[config.mk]
export PLATFORM = ihp-sg13g2
export DESIGN_NAME = dpwm_phase_scheduler
export DESIGN_NICKNAME = d
export VERILOG_FILES = /design/src/rtl/dpwm_pkg.sv /design/src/rtl/dpwm_duty_buffer.sv /design/src/rtl/dpwm_phase_scheduler.sv
export SDC_FILE = /design/constraint.sdc
export NUM_CORES = 1
export LEC_CHECK = 0
export BUFFER_PORTS_ARGS = -buffer_cell sg13g2_buf_4
export CELL_PAD_IN_SITES_DETAIL_PLACEMENT = 1
export CELL_PAD_IN_SITES_GLOBAL_PLACEMENT = 1
export CORE_MARGIN = 25
export CORE_UTILIZATION = 45
export DETAILED_ROUTE_END_ITERATION = 8
export PLACE_DENSITY = 0.8
export SLEW_MARGIN = 30
export SYNTH_ARGS = -nofsm -noshare
export SYNTH_HDL_FRONTEND = slang
export SYNTH_SLANG_ARGS = --single-unit
[constraint.sdc]
create_clock -name clk -period 1.8 [get_ports clk]
set_input_delay 0.09 -clock clk [delete_from_list [all_inputs] [get_ports clk]]
set_output_delay 0.09 -clock clk [all_outputs]
set_load 0.01 [all_outputs]
[src/rtl/dpwm_pkg.sv]
// ---------------------------------------------------------------------------
// dpwm_pkg
//   Definitions shared by the hybrid DPWM top and its phase scheduler:
//   the scheduler state encoding, the fine (decoder select) width, and the
//   bit positions of the coarse and fine fields inside a duty word.
//   Duty word layout: [COARSE_LSB +: CNT_W] coarse count, [FINE_LSB +: FINE_W] fine phase.
// ---------------------------------------------------------------------------
package dpwm_pkg;

  typedef enum logic [1:0] {
    ST_IDLE = 2'd0,
    ST_RUN  = 2'd1,
    ST_STOP = 2'd2
  } dpwm_state_e;

  // Width of the 2-to-4 phase decoder select; the decoder has exactly four phases.
  localparam int DPWM_FINE_W = 2;

  // Field positions inside a duty command word.
  localparam int DUTY_FINE_LSB   = 0;
  localparam int DUTY_COARSE_LSB = DPWM_FINE_W;

endpackage

[src/rtl/dpwm_duty_buffer.sv]
// ---------------------------------------------------------------------------
// dpwm_duty_buffer
//   Pending/active double buffer for duty commands. A write always lands in
//   the pending register (last write wins). When the scheduler signals a
//   period start and a pending value exists, the pending value becomes
//   active and a one-cycle acknowledge pulse is registered.
//
// Ports
//   clk           in   system clock, rising edge
//   rst           in   synchronous active-high reset
//   i_duty_wr     in   duty load strobe
//   i_duty        in   duty command word
//   i_xfer        in   period-start cycle (transfer opportunity)
//   o_active_eff  out  duty in force for the current cycle (includes a
//                      transfer happening on this very cycle)
//   o_ack         out  registered pulse: pending transferred to active
// ---------------------------------------------------------------------------
module dpwm_duty_buffer
  import dpwm_pkg::*;
#(
  parameter int DUTY_W = 4 + DPWM_FINE_W
) (
  input  logic              clk,
  input  logic              rst,
  input  logic              i_duty_wr,
  input  logic [DUTY_W-1:0] i_duty,
  input  logic              i_xfer,
  output logic [DUTY_W-1:0] o_active_eff,
  output logic              o_ack
);

  logic [DUTY_W-1:0] r_pend;
  logic              r_pend_v;
  logic [DUTY_W-1:0] r_active;
  logic              r_ack;
  logic              w_take;

  assign w_take = i_xfer && r_pend_v;

  // The compare on a period-start cycle must already see the incoming value,
  // otherwise a coarse==0 duty would miss its first enable.
  assign o_active_eff = w_take ? r_pend : r_active;
  assign o_ack        = r_ack;

  // NOTE: sequential state uses non-blocking assignments so every register
  // samples the pre-edge values, independent of statement order.
  always_ff @(posedge clk) begin
    if (rst) begin
      r_pend   <= '0;
      r_pend_v <= 1'b0;
      r_active <= '0;
      r_ack    <= 1'b0;
    end else begin
      r_ack <= w_take;
      if (w_take) begin
        r_active <= r_pend;
      end
      // A write coincident with a transfer refills pending after the old
      // value has moved to active, so the new command stays valid.
      if (i_duty_wr) begin
        r_pend   <= i_duty;
        r_pend_v <= 1'b1;
      end else if (w_take) begin
        r_pend_v <= 1'b0;
      end
    end
  end

endmodule

[src/rtl/dpwm_phase_scheduler.sv]
// ---------------------------------------------------------------------------
// dpwm_phase_scheduler
//   Period/duty sequencer for the hybrid DPWM. A free-running coarse counter
//   defines a period of 2**CNT_W cycles. At each period start the PWM latch is
//   set and any buffered duty command is applied. When the count matches the
//   active coarse duty, the 2-to-4 phase decoder is enabled for one cycle with
//   the fine phase on its select, which resets the PWM latch at a sub-cycle
//   position. All decoder/latch outputs are registered (one cycle latency).
//
// Ports
//   clk       in   system clock, rising edge
//   rst       in   synchronous active-high reset, overrides everything
//   en        in   run request
//   duty      in   duty command: [CNT_W+1:2] coarse, [1:0] fine phase
//   duty_wr   in   duty load strobe (one cycle)
//   duty_ack  out  pulse: pending duty became active (with pwm_set)
//   dec_sel   out  decoder fine phase select (holds between enables)
//   dec_rst   out  decoder reset, 1 = decoder outputs forced off
//   pwm_set   out  pulse at period start
//   busy      out  1 while running or finishing the last period
//   cnt       out  current coarse count
// ---------------------------------------------------------------------------
module dpwm_phase_scheduler
  import dpwm_pkg::*;
#(
  parameter int CNT_W  = 4,
  parameter int FINE_W = DPWM_FINE_W
) (
  input  logic                    clk,
  input  logic                    rst,
  input  logic                    en,
  input  logic [CNT_W+FINE_W-1:0] duty,
  input  logic                    duty_wr,
  output logic                    duty_ack,
  output logic [1:0]              dec_sel,
  output logic                    dec_rst,
  output logic                    pwm_set,
  output logic                    busy,
  output logic [CNT_W-1:0]        cnt
);

  localparam int               DUTY_W  = CNT_W + FINE_W;
  localparam logic [CNT_W-1:0] CNT_MAX = {CNT_W{1'b1}};

  // The decoder is a fixed 2-to-4 part; refuse to build anything else.
  if (FINE_W != 2) begin : g_fine_w_check
    $error("dpwm_phase_scheduler: FINE_W must be 2");
  end

  dpwm_state_e       r_state;
  logic [CNT_W-1:0]  r_cnt;
  logic [1:0]        r_dec_sel;
  logic              r_dec_rst;
  logic              r_pwm_set;
  logic              r_busy;

  logic              w_period_start;
  logic [DUTY_W-1:0] w_active_eff;
  logic [CNT_W-1:0]  w_coarse;
  logic [1:0]        w_fine;
  logic              w_hit;

  // Only RUN opens a new period; STOP merely finishes the current one.
  assign w_period_start = (r_state == ST_RUN) && (r_cnt == '0);

  dpwm_duty_buffer #(
    .DUTY_W (DUTY_W)
  ) u_duty_buffer (
    .clk          (clk),
    .rst          (rst),
    .i_duty_wr    (duty_wr),
    .i_duty       (duty),
    .i_xfer       (w_period_start),
    .o_active_eff (w_active_eff),
    .o_ack        (duty_ack)
  );

  assign w_coarse = w_active_eff[DUTY_COARSE_LSB +: CNT_W];
  assign w_fine   = w_active_eff[DUTY_FINE_LSB +: 2];

  // A zero duty word means 0% duty: the decoder is never enabled.
  assign w_hit = (r_state != ST_IDLE) && (w_active_eff != '0) && (r_cnt == w_coarse);

  always_ff @(posedge clk) begin
    if (rst) begin
      r_state   <= ST_IDLE;
      r_cnt     <= '0;
      r_dec_sel <= 2'd0;
      r_dec_rst <= 1'b1;
      r_pwm_set <= 1'b0;
      r_busy    <= 1'b0;
    end else begin
      r_pwm_set <= w_period_start;

      if (w_hit) begin
        r_dec_rst <= 1'b0;
        r_dec_sel <= w_fine;
      end else begin
        r_dec_rst <= 1'b1;
      end

      case (r_state)
        ST_IDLE: begin
          // Counter stays at 0 so the first RUN cycle is a period start.
          r_cnt <= '0;
          if (en) begin
            r_state <= ST_RUN;
            r_busy  <= 1'b1;
          end
        end
        ST_RUN: begin
          r_cnt <= r_cnt + 1'b1;
          if (!en) begin
            r_state <= ST_STOP;
          end
        end
        ST_STOP: begin
          r_cnt <= r_cnt + 1'b1;
          if (en) begin
            r_state <= ST_RUN;
          end else if (r_cnt == CNT_MAX) begin
            r_state <= ST_IDLE;
            r_busy  <= 1'b0;
          end
        end
        default: begin
          r_state <= ST_IDLE;
          r_cnt   <= '0;
          r_busy  <= 1'b0;
        end
      endcase
    end
  end

  assign dec_sel = r_dec_sel;
  assign dec_rst = r_dec_rst;
  assign pwm_set = r_pwm_set;
  assign busy    = r_busy;
  assign cnt     = r_cnt;

endmodule

# Yosys cells after proc, flatten, opt, wreduce, memory -nomap -nowiden
# Index checks and enable logic that the tools add are counted.
# totals
in_bits	10
ff_bits	25
elab_cells	48
out_inout_bits	10
# op_classes
n_reduce_logical	13
bitwise_logic	2
add_sub_neg	1
eq_ne	9
mux	13
# op_table
op	n
2-bit 2-to-1 mux	4
2-bit inequality test (second input constant)	4
1-bit 2-to-1 mux	6
6-bit 2-to-1 mux	1
2-bit case mux with 3 select lines	1
6-bit nonzero test	1
4-bit by 1-bit adder with 4-bit output (second input constant)	1
4-bit equality test	1
4-bit equality test (second input constant)	1
1-bit logical AND	4
4-bit logical NOT	1
4-bit AND reduction	1
2-bit nonzero test	2
2-bit OR reduction	2
3-bit inequality test (second input constant)	1
1-bit case mux with 3 select lines	1
3-bit AND reduction	1
2-bit by 1-bit equality test with 1-bit output (second input constant)	1
2-bit equality test (second input constant)	1
2-bit logical NOT	1
1-bit NOT	2

# Logic depth before layout (Yosys ltp)
# Gate-level depths: netlist of the first run.
# depth
word_depth	8
ltp_mapped	7

# Cells and area by module
# A second synthesis of the first run with hierarchy kept.
# hier_totals
hier_cells	123
hier_area_um2	2277.1
# by_module_without_submodules
module	seq_area_each_um2	instances	cells_per_inst	area_each_um2
dpwm_duty_buffer	685.8	1	67	1273.7
dpwm_phase_scheduler	538.9	1	56	1003.4

# Worst setup path before layout of the first run
# OpenSTA, ideal clock, no wires.
# synth_path
path_type	reg-to-reg
from	register r_state[0]
to	register r_dec_sel[0] (netlist: dec_sel[0])
setup_slack_ns	0.502
stages_incl_launch_ff	8
synth_period_minus_slack_ns	1.298
setup_time_ns	0.118
t_arrival_ns	1.180
path_cell_list	dfrbpq_1 -> nor2b_2 -> nand4_1 -> buf_4 -> mux2_1 -> a221oi_1 -> nand4_1 -> mux2_1
# synth_between
elab_chain_cells	7
# synth_lines
item	line	source
start: declaration	dpwm_phase_scheduler.sv:50	dpwm_state_e r_state;
start signal: assignment	dpwm_phase_scheduler.sv:86	r_state <= ST_IDLE;
start signal: assignment	dpwm_phase_scheduler.sv:107	r_state <= ST_RUN;
start signal: assignment	dpwm_phase_scheduler.sv:114	r_state <= ST_STOP;
2-bit by 1-bit equality test with 1-bit output	dpwm_phase_scheduler.sv:64	assign w_period_start = (r_state == ST_RUN) && (r_cnt == '0);
1-bit logical AND	dpwm_phase_scheduler.sv:64	
1-bit logical AND	dpwm_duty_buffer.sv:38	assign w_take = i_xfer && r_pend_v;
6-bit 2-to-1 mux	dpwm_duty_buffer.sv:42	assign o_active_eff = w_take ? r_pend : r_active;
6-bit nonzero test	dpwm_phase_scheduler.sv:82	assign w_hit = (r_state != ST_IDLE) && (w_active_eff != '0) && (r_cnt == w_coarse);
1-bit logical AND (2 in series)	dpwm_phase_scheduler.sv:82	
end signal: assignment	dpwm_phase_scheduler.sv:97	r_dec_sel <= w_fine;
end: declaration	dpwm_phase_scheduler.sv:52	logic [1:0] r_dec_sel;
# Several ways; a longest one is shown, not always the timed one.
# A chain may end at the register's enable or synchronous reset.

# Worst setup path after layout of the first run
# Ends and elaborated chain as after synthesis.

==> results of run 1 <==
[metrics by stage]
step                total power, mW  hold slack (ns)
global placement              0.846            0.235
floorplan                     0.822            0.143
detailed placement            0.848            0.236
CTS                            1.02           0.0348
finish                         1.01           0.0563
global route                   1.05           0.0283
[layout make-up]
type,count,area (sq um)
fill,309,1760
tie,25,181
timing repair buffer,24,321
multi-input combinational,85,827
sequential,25,1220
inverter,6,32.7
clock inverter,3,16.3
clock buffer,5,45.4
[layout by cell type, fill, tap and decap left out, drive strengths merged, types with 2 or more instances in the layout]
cell type   n
nand4       3
nor4        2
o21ai       4
and2        2
tiehi      25
a21oi      14
nor2b       4
inv         9
mux2        4
nand3       2
buf        28
or4         2
nor2       13
nand2b      9
nand2      16
xnor2       3
nor3        2
dfrbpq     25
a221oi      2
[power by group through the flow]
stage          Clock [mW]  Combinational (mW)  Sequential, mW
2_1_floorplan           0              0.0396           0.782
3_5_place_dp            0              0.0633           0.785
5_1_grt             0.208              0.0739           0.768
3_3_place_gp            0              0.0618           0.784
6_report            0.174              0.0652           0.769
4_1_cts             0.188              0.0649           0.768
[repair_timing]
action                                  CTS  global route
hold buffers                              1             0
endpoints found under the setup margin    0             0
hold endpoints to repair                  1             0
[registers in the layout, summed over array words and instances (netlist names)]
name,count
busy,1
cnt,4
dec_rst,1
dec_sel,2
pwm_set,1
r_state,2
u_duty_buffer.o_ack,1
u_duty_buffer.r_active,6
u_duty_buffer.r_pend,6
u_duty_buffer.r_pend_v,1
[metal layers]
layer,vias to the layer above,routed length (microns)
Metal5,-,0
Metal2,411,2110
Metal4,0,89
Metal1,505,-
Metal3,14,1650
[worst reg2reg max path: cells and delay by family (launching register included)]
| family | cells | stage delay, ns |
|---|---|---|
| flops | 1 | 0.24 |
| mux | 2 | 0.38 |
| compound gates | 1 | 0.15 |
| simple gates | 3 | 0.63 |
[kinds of logic (layout without fill, tap and decap cells)]
logic type,Yosys count,count (layout),share of synthesized area
muxes,4,4,0.0343
other,1,25,0.00335
xor gates and xnor gates,3,3,0.0201
DFF,25,25,0.565
buffers and inverters,10,38,0.0494
AOI/OAI and AO/OA,21,21,0.0946
and+or+nand+nor,57,57,0.233
[cells in the mapped netlist]
cell	instances	area share
a21o_1	1	0.0059
a21oi_1	14	0.059
a221oi_1	2	0.013
and2_1	2	0.0084
and3_1	1	0.0059
and4_1	1	0.0067
buf_1	2	0.0067
buf_16	1	0.021
buf_4	1	0.0067
dfrbpq_1	25	0.57
inv_1	6	0.015
mux2_1	3	0.025
mux2_2	1	0.0092
nand2_1	16	0.054
nand2b_1	9	0.038
nand3_1	2	0.0084
nand4_1	3	0.015
nor2_1	11	0.037
nor2_2	2	0.010
nor2b_1	3	0.013
nor2b_2	1	0.0059
nor3_1	2	0.0084
nor4_1	2	0.010
o21ai_1	4	0.017
or4_1	2	0.013
tiehi	1	0.0034
xnor2_1	3	0.020
[worst min path at each step]
stage                  from  cells after the start  slack (ns)                      end
floorplan               rst                      1        0.14  u_duty_buffer.r_pend[2]
global placement         en                      2        0.24               r_state[1]
detailed placement       en                      2        0.24               r_state[1]
CTS                 duty[1]                      3        0.03  u_duty_buffer.r_pend[1]
global route        duty[0]                      3        0.03  u_duty_buffer.r_pend[0]
finish              duty[2]                      3        0.06  u_duty_buffer.r_pend[2]
==> impl_metrics.toml, run 1 <==
[synth]
ys_seq_area_frac = 0.565
synthCells = 121
syn_area_per_cell_sq_um = 17.9
yosys_warnings = 1
synth-seq-cells = 25
synth.distinct_cells = 27
syn-cell-area_sq_um = 2170

[pwr]
power_density_nw_per_um2 = 381
p_leak_nw = 103
p_int_mw = 0.853
combinationalPowerShare = 0.065
pwr-share-clk = 0.173
ir_worst_vdd_mv = 1.97
seqPwrFrac = 0.763
p_switching_mw = 0.156
switching_share = 0.155

[sta]
max_freq_ghz = 0.658
slew_headroom = 0.895
drv_fanout = 0
hold_violations = 0
rsz0062_at_grt = "no"
worstMarginPinSlew_ns = 0.262
fin_crit_ns = 1.52
timing.final.ws_setup_ns = 0.280
tns_ns = 0
period_share = 0.844
finalMaxSlewViolations = 0
clock_skew_ns = 0.00815
finalSetupViolCount = 0

[route]
drc_errors = 0
ant_nets = 0
vias_per_cell = 5.38
drt_first_iter_violations = 64
vias = 930
wire_per_inst_microns = 22.2
wirelength_microns = 3850
dr.pass1.iters = 4

[cts]
cts.sinks = 25
h-tree-depth = 2
cts_tree = "built"
cts_inserted_buffers = 5
clkTransAtPathRegs_ns = 0.08
cts_setup_buffers = 0
clock_latency_ns = 0.20
clock_path_buffers = 2
root_buffer = "buf_2"
cts.repair.resized = 0

[setup_path]
setup.worst_path.start = "r_state[0]"
reg2reg_from = "r_state[0]"
r2r-end = "dec_sel[0]"
crit_end = "dec_sel[0]"
arrival_ns = 1.60
cp_max_fo = 5
crit_family = "simple AND/OR/NAND/NOR gates"
crit_buf_inv = 0
reg2reg_slack_ns = 0.28
worstPathRequired_ns = 1.88
path_class = "reg2reg"
cp-start-kind = "register"
cpPeakStageDelay_ns = 0.24
end_kind = "register"
cp_cell_sequence = "nor2b_2, nand4_1, mux2_1, a221oi_1, nand4_1, mux2_1"
r2r_cells = 6
path_depth = 6
slowest_stage = "dfrbpq_1"

[floorplan]
initial_core_util = 0.491
core_area_sq_um = 4410
nWellTaps = 0
num_rows = 17
dieWidth_microns = 119
fp.dieH_microns = 119
die-area_sq_um = 14300
ioPinCount = 20

[hold_path]
hp-class = "in2reg"

[grt]
grt_pass1_wl_microns = 6390
track_usage = 0.0409
grt_max_degree = 9
top_usage_layer = "Metal2"
antenna_found_initial = 0
metal2_usage = 0.102
use_metal3 = 0.0653
first_global_vias = 1041
grt_overflow_total = 0
use_metal4 = 0.000661

[final_layout]
utilization = 0.601
final_area_sq_um = 2650
stdcell_count = 173
area_growth_pct = 22.3
drive_above_1_share = 0.162
diodes = 0
layout.nets = 182

[outcome]
status = "complete, no violations"

[placed_design]
gp_congestion = 0.477
placed_cells = 164
io_buffers = 19
place_area_sq_um = 2570
place_hpwl_microns = 3190
pre_cts_ws_ns = 0.316

[run]
maxCapViolations = 0
Power figures use the tool's default switching activity.
==> inputs of run 2 (changes only) <==
--- a/config.mk
+++ b/config.mk
@@ -9,9 +9,9 @@
 export CELL_PAD_IN_SITES_DETAIL_PLACEMENT = 1
 export CELL_PAD_IN_SITES_GLOBAL_PLACEMENT = 1
 export CORE_MARGIN = 25
-export CORE_UTILIZATION = 45
+export CORE_UTILIZATION = 40
 export DETAILED_ROUTE_END_ITERATION = 8
-export PLACE_DENSITY = 0.8
+export PLACE_DENSITY = 0.76
 export SLEW_MARGIN = 30
 export SYNTH_ARGS = -nofsm -noshare
 export SYNTH_HDL_FRONTEND = slang
==> constraint.sdc (replaced) <==
create_clock -name clk -period 1.3 [get_ports clk]
set_input_delay 0.065 -clock clk [delete_from_list [all_inputs] [get_ports clk]]
set_output_delay 0.065 -clock clk [all_outputs]
set_load 0.01 [all_outputs]
==> impl_metrics.toml, run 2 (same netlist as run 1, synthesis figures left out) <==
[outcome]
status = "complete, no violations"

[placed_design]
io_buffers = 19
gp_congestion = 0.465
place_hpwl_microns = 3400
pre_cts_ws_ns = -0.0721

[floorplan]
ioPinCount = 20
die-area_sq_um = 15300
core_area_sq_um = 5240
initial_core_util = 0.413
fp.dieH_microns = 124
nWellTaps = 0
dieWidth_microns = 124
num_rows = 19

[pwr]
seqPwrFrac = 0.718
pwr-share-clk = 0.212
ir_worst_vdd_mv = 3.71
p_leak_nw = 150
p_switching_mw = 0.231
p_int_mw = 1.26
power_density_nw_per_um2 = 533
switching_share = 0.155
power_mw = 1.49
combinationalPowerShare = 0.070

[sta]
timing.final.ws_setup_ns = 0.00531
period_share = 0.996
drv_fanout = 0
max_freq_ghz = 0.772
hold_slack_ns = 0.0428
worstMarginPinSlew_ns = 0.274
clock_skew_ns = 0.00455
finalMaxSlewViolations = 0
finalSetupViolCount = 0
slew_headroom = 0.891
tns_ns = 0
fin_crit_ns = 1.29
hold_violations = 0
rsz0062_at_grt = "yes"

[route]
vias = 963
wl_metal3_microns = 1630
wirelength_microns = 4340
drt_first_iter_violations = 66
wire_per_inst_microns = 23.1
ant_nets = 0
dr.pass1.iters = 4
wl_metal4_microns = 27
wl_metal2_microns = 2680
drc_errors = 0
vias_per_cell = 5.12

[final_layout]
diodes = 0
area_growth_pct = 29.1
fillCellCount = 353
drive_above_1_share = 0.170
layout.nets = 197
layout_common_cells = "25 x dfrbpq_1, 25 x tiehi, 25 x buf_4"

[cts]
cts_inserted_buffers = 5
h-tree-depth = 2
clkTransAtPathRegs_ns = 0.05
clock_path_buffers = 2
root_buffer = "buf_4"
clock_latency_ns = 0.19
cts_tree = "built"
cts.sinks = 25

[setup_path]
cp_max_fo = 5
cp-start-kind = "register"
path_class = "reg2reg"
cpPeakStageDelay_ns = 0.19
end_kind = "register"
slowest_stage = "dfrbpq_1"
worstPathRequired_ns = 1.38
cp_cell_sequence = "nor2b_2, nand4_1, buf_2, mux2_2, nand2b_1, nand4_1, buf_4, mux2_1"
arrival_ns = 1.37
path_common_cell = "nand4_1"

[grt]
track_usage = 0.0401
grt_max_degree = 9
first_global_vias = 1029
grt_pass1_wl_microns = 6930
antenna_found_initial = 0
grt_overflow_total = 0

[run]
maxCapViolations = 0

[hold_path]
hp-class = "in2reg"
## run 2: cell count changes in the layout (fill, tap and decap cells not counted), sizes merged
cell  before  now
buf       28   43
## run 2: worst paths after layout
path,from,endpoint,slack (ns),cells past startpoint
min,duty[4],u_duty_buffer.r_pend[4],0.04,3
min reg2reg,u_duty_buffer.r_active[3],u_duty_buffer.r_active[3],0.33,2
max,r_state[0],dec_sel[1],0.005,8
max reg2reg,r_state[0],dec_sel[1],0.005,8
## run 2: worst max-delay path, delay by kind of cell, from the launching register on
| family | cells | cell delay, ns |
|---|---|---|
| buf+inv | 2 | 0.26 |
| simple gates | 4 | 0.44 |
| flops | 1 | 0.19 |
| mux | 2 | 0.29 |
## run 2: routing by layer
metal,vias up,share of wire,GRT usage
Metal1,536,-,-
Metal2,423,0.62,0.111
Metal3,4,0.38,0.0556
Metal4,0,0.0062,0
Metal5,-,0,0
## run 2: power groups by stage
stage	sequential [mW]	combinational, mW	clock, mW
after floorplan	1.08	0.0548	0
after global placement	1.08	0.0910	0
after detailed placement	1.08	0.0950	0
after CTS	1.07	0.0985	0.328
after global routing	1.07	0.118	0.355
final	1.07	0.105	0.316
## run 2: area by class of cell
cell class / instances / area (sq um) / share of cell area
flip-flops and latches: 25 / 1220 / 0.438
multi-input cells: 85 / 829 / 0.296
repair buffers: 39 / 441 / 0.158
tie cells: 25 / 181 / 0.0649
clock buffers: 5 / 72.6 / 0.0259
inverters: 6 / 32.7 / 0.0117
clock inverters: 3 / 16.3 / 0.00584
## run 2: timing repair
action	CTS	global route
pin swaps	2	2
setup endpoints to repair	3	3
endpoints found under the hold margin	1	0
setup buffers	1	6
resized for setup	1	1
hold buffers	1	0
## run 2: stage by stage
stage / utilization / cells / cell area, sq um
after global routing: 0.534 / 188 / 2800
final: 0.534 / 188 / 2800
after detailed placement: 0.502 / 172 / 2630
after global placement: 0.502 / 172 / 2630
after floorplan: - / 145 / 2340
after CTS: 0.525 / 182 / 2750
==> inputs of run 3 (changes only) <==
--- a/config.mk
+++ b/config.mk
@@ -5,13 +5,15 @@
 export SDC_FILE = /design/constraint.sdc
 export NUM_CORES = 1
 export LEC_CHECK = 0
+export ABC_AREA = 1
 export BUFFER_PORTS_ARGS = -buffer_cell sg13g2_buf_4
 export CELL_PAD_IN_SITES_DETAIL_PLACEMENT = 1
 export CELL_PAD_IN_SITES_GLOBAL_PLACEMENT = 1
 export CORE_MARGIN = 25
-export CORE_UTILIZATION = 40
+export CORE_UTILIZATION = 39
 export DETAILED_ROUTE_END_ITERATION = 8
-export PLACE_DENSITY = 0.76
+export PLACE_DENSITY = 0.75
+export RECOVER_POWER = 25
 export SLEW_MARGIN = 30
 export SYNTH_ARGS = -nofsm -noshare
 export SYNTH_HDL_FRONTEND = slang
==> impl_metrics.toml, run 3 <==
[synth]
synth_top_area_share = 0.562
syn-cell-area_sq_um = 2180
synthTopCellsByArea = "dfrbpq_1 56%, nand2_1 8.0%, nor2_1 5.0%, inv_1 4.7%, a21oi_1 4.2%"
yosys_warnings = 1
synthTopCellsByCount = "25 x dfrbpq_1, 24 x nand2_1, 19 x inv_1"
ys_seq_area_frac = 0.562
yosysMostFrequentCell = "dfrbpq_1"
synthCells = 139
synth.distinct_cells = 21
syn_area_per_cell_sq_um = 15.7
synth-seq-cells = 25
synth_ff_type = "dfrbpq_1"
yosysTopAreaCell = "dfrbpq_1"

[sta]
worstMarginPinSlew_ns = 0.215
drv_fanout = 0
clock_skew_ns = 0.00512
hold_violations = 0
max_freq_ghz = 0.735
finalSetupViolCount = 3
fin_crit_ns = 1.36
timing.final.ws_setup_ns = -0.0598
period_share = 1.05
rsz0062_at_grt = "yes"
finalMaxSlewViolations = 0
slew_headroom = 0.914
hold_slack_ns = 0.0112

[grt]
track_usage = 0.0417
grt_overflow_total = 0
grt_max_degree = 8
first_global_vias = 1134
grt_pass1_wl_microns = 7090
antenna_found_initial = 0

[setup_path]
r2r_cells = 14
reg2reg_slack_ns = -0.06
end_kind = "register"
path_common_cell = "nor2_2"
r2r-end = "dec_sel[0]"
cp_cell_sequence = "nor2_2, buf_2, nand2_2, nor2_2, nand2_2, buf_1, nor2_2, nor2_2, xor2_1, nand2_1, nor2_2, nand2_2, nand2b_2, nor2b_2"
reg2reg_from = "cnt[2]"
cpPeakStageDelay_ns = 0.19
worstPathRequired_ns = 1.38
crit_buf_inv = 2
slowest_stage = "dfrbpq_2"
path_class = "reg2reg"
cp_max_fo = 4
arrival_ns = 1.44
cp-start-kind = "register"
crit_family = "simple AND/OR/NAND/NOR gates"

[pwr]
p_switching_mw = 0.260
switching_share = 0.168
power_density_nw_per_um2 = 529
ir_worst_vdd_mv = 10.4
combinationalPowerShare = 0.092
p_int_mw = 1.28
p_leak_nw = 142
seqPwrFrac = 0.700
power_mw = 1.54
pwr-share-clk = 0.208

[route]
ant_nets = 0
vias_per_cell = 4.81
drt_first_iter_violations = 85
vias = 1025
wirelength_microns = 4400
wire_per_inst_microns = 20.7
drc_errors = 0
dr.pass1.iters = 4

[cts]
clock_path_buffers = 2
root_buffer = "buf_4"
clock_latency_ns = 0.20
cts_hold_buffers = 0
cts.sinks = 25
clkTransAtPathRegs_ns = 0.05
h-tree-depth = 2
cts_inserted_buffers = 5
cts_tree = "built"

[final_layout]
area_growth_pct = 33.8
layout_common_cells = "25 x tiehi, 24 x buf_1, 22 x inv_1"
layout.nets = 222
utilization = 0.550
diodes = 0
stdcell_count = 213
final_area_sq_um = 2920
final_common_cell = "tiehi"
drive_above_1_share = 0.235

[floorplan]
fp.dieH_microns = 125
core_area_sq_um = 5310
ioPinCount = 20
num_rows = 19
nWellTaps = 0
initial_core_util = 0.411
dieWidth_microns = 125
die-area_sq_um = 15600

[hold_path]
holdPathStages = 2
holdPathEnd = "r_state[1]"
min-delay-start = "en"
hp-class = "in2reg"

[placed_design]
gp_congestion = 0.481
io_buffers = 19
place_area_sq_um = 2750
place_hpwl_microns = 3470
placed_cells = 199

[outcome]
violations = "setup timing"
status = "finished with violations"

[run]
maxCapViolations = 0
==> run 3: cell count changes after synthesis, moves of 5 or more <==
| cell | previous run | this run |
|---|---|---|
| inv_1 | 6 | 19 |
| nand2_1 | 16 | 24 |
| nand2b_1 | 9 | 0 |
| nand3_1 | 2 | 7 |
==> run 3: kinds of logic (layout without fill, tap and decap cells) <==
group | after synthesis | in the layout | share of synthesized area
AO/OA/AOI/OAI | 18 | 18 | 0.0774
buffers and inverters | 21 | 71 | 0.0541
XOR/XNOR | 3 | 3 | 0.0200
AND/OR/NAND/NOR | 71 | 71 | 0.284
flip-flops | 25 | 25 | 0.562
other | 1 | 25 | 0.00333
==> run 3: power by group through the flow <==
stage | logic [mW] | clock network (mW) | registers [mW]
global route | 0.160 | 0.369 | 1.08
detailed placement | 0.134 | 0 | 1.09
floorplan | 0.0718 | 0 | 1.09
CTS | 0.142 | 0.332 | 1.08
finish | 0.142 | 0.321 | 1.08
global placement | 0.130 | 0 | 1.09
==> run 3: per-layer routing <==
layer / wire, microns / up-vias / GRT usage
Metal1: - / 577 / -
Metal2: 2620 / 441 / 0.112
Metal3: 1770 / 7 / 0.0606
Metal4: 13 / 0 / 0
Metal5: 0 / - / 0
==> run 3: how the worst max path moves through the flow <==
stage | from | end | slack (ns) | cells after the start
floorplan | cnt[2] | dec_sel[0] | 0.005 | 11
global placement | cnt[2] | dec_sel[1] | -0.06 | 13
detailed placement | cnt[2] | dec_sel[0] | -0.12 | 13
CTS | cnt[0] | dec_sel[0] | -0.02 | 13
global route | cnt[1] | dec_sel[0] | -0.17 | 13
finish | cnt[2] | dec_sel[0] | -0.06 | 14
==> run 3: timing repair <==
action,CTS,global route
gates resized for setup,13,3
endpoints found under the setup margin,3,3
setup buffers,4,2
gates cloned,0,0
pin swaps,12,7
==> run 3: worst reg2reg max path, delay by kind of cell, from the launching register on <==
family	cells	stage delay, ns
xor gates and xnor gates	1	0.07
buffers and inverters	2	0.18
and+or+nand+nor	11	0.79
DFF	1	0.19
==> run 3: cell type report <==
class | count | area [sq um]
inverters | 19 | 103
tie cells | 25 | 181
repair buffers | 44 | 448
clock buffers | 5 | 72.6
flip-flops and latches | 25 | 1230
multi-input cells | 92 | 864
fillers | 382 | 2390
clock inverters | 3 | 16.3
==> run 3: through the flow <==
stage	setup WS (ns)	setup TNS, ns
finish	-0.0598	-0.118
global route	-0.171	-0.431
CTS	-0.0199	-0.0315
detailed placement	-0.116	-0.291
global placement	-0.0635	-0.171
floorplan	0.00539	0
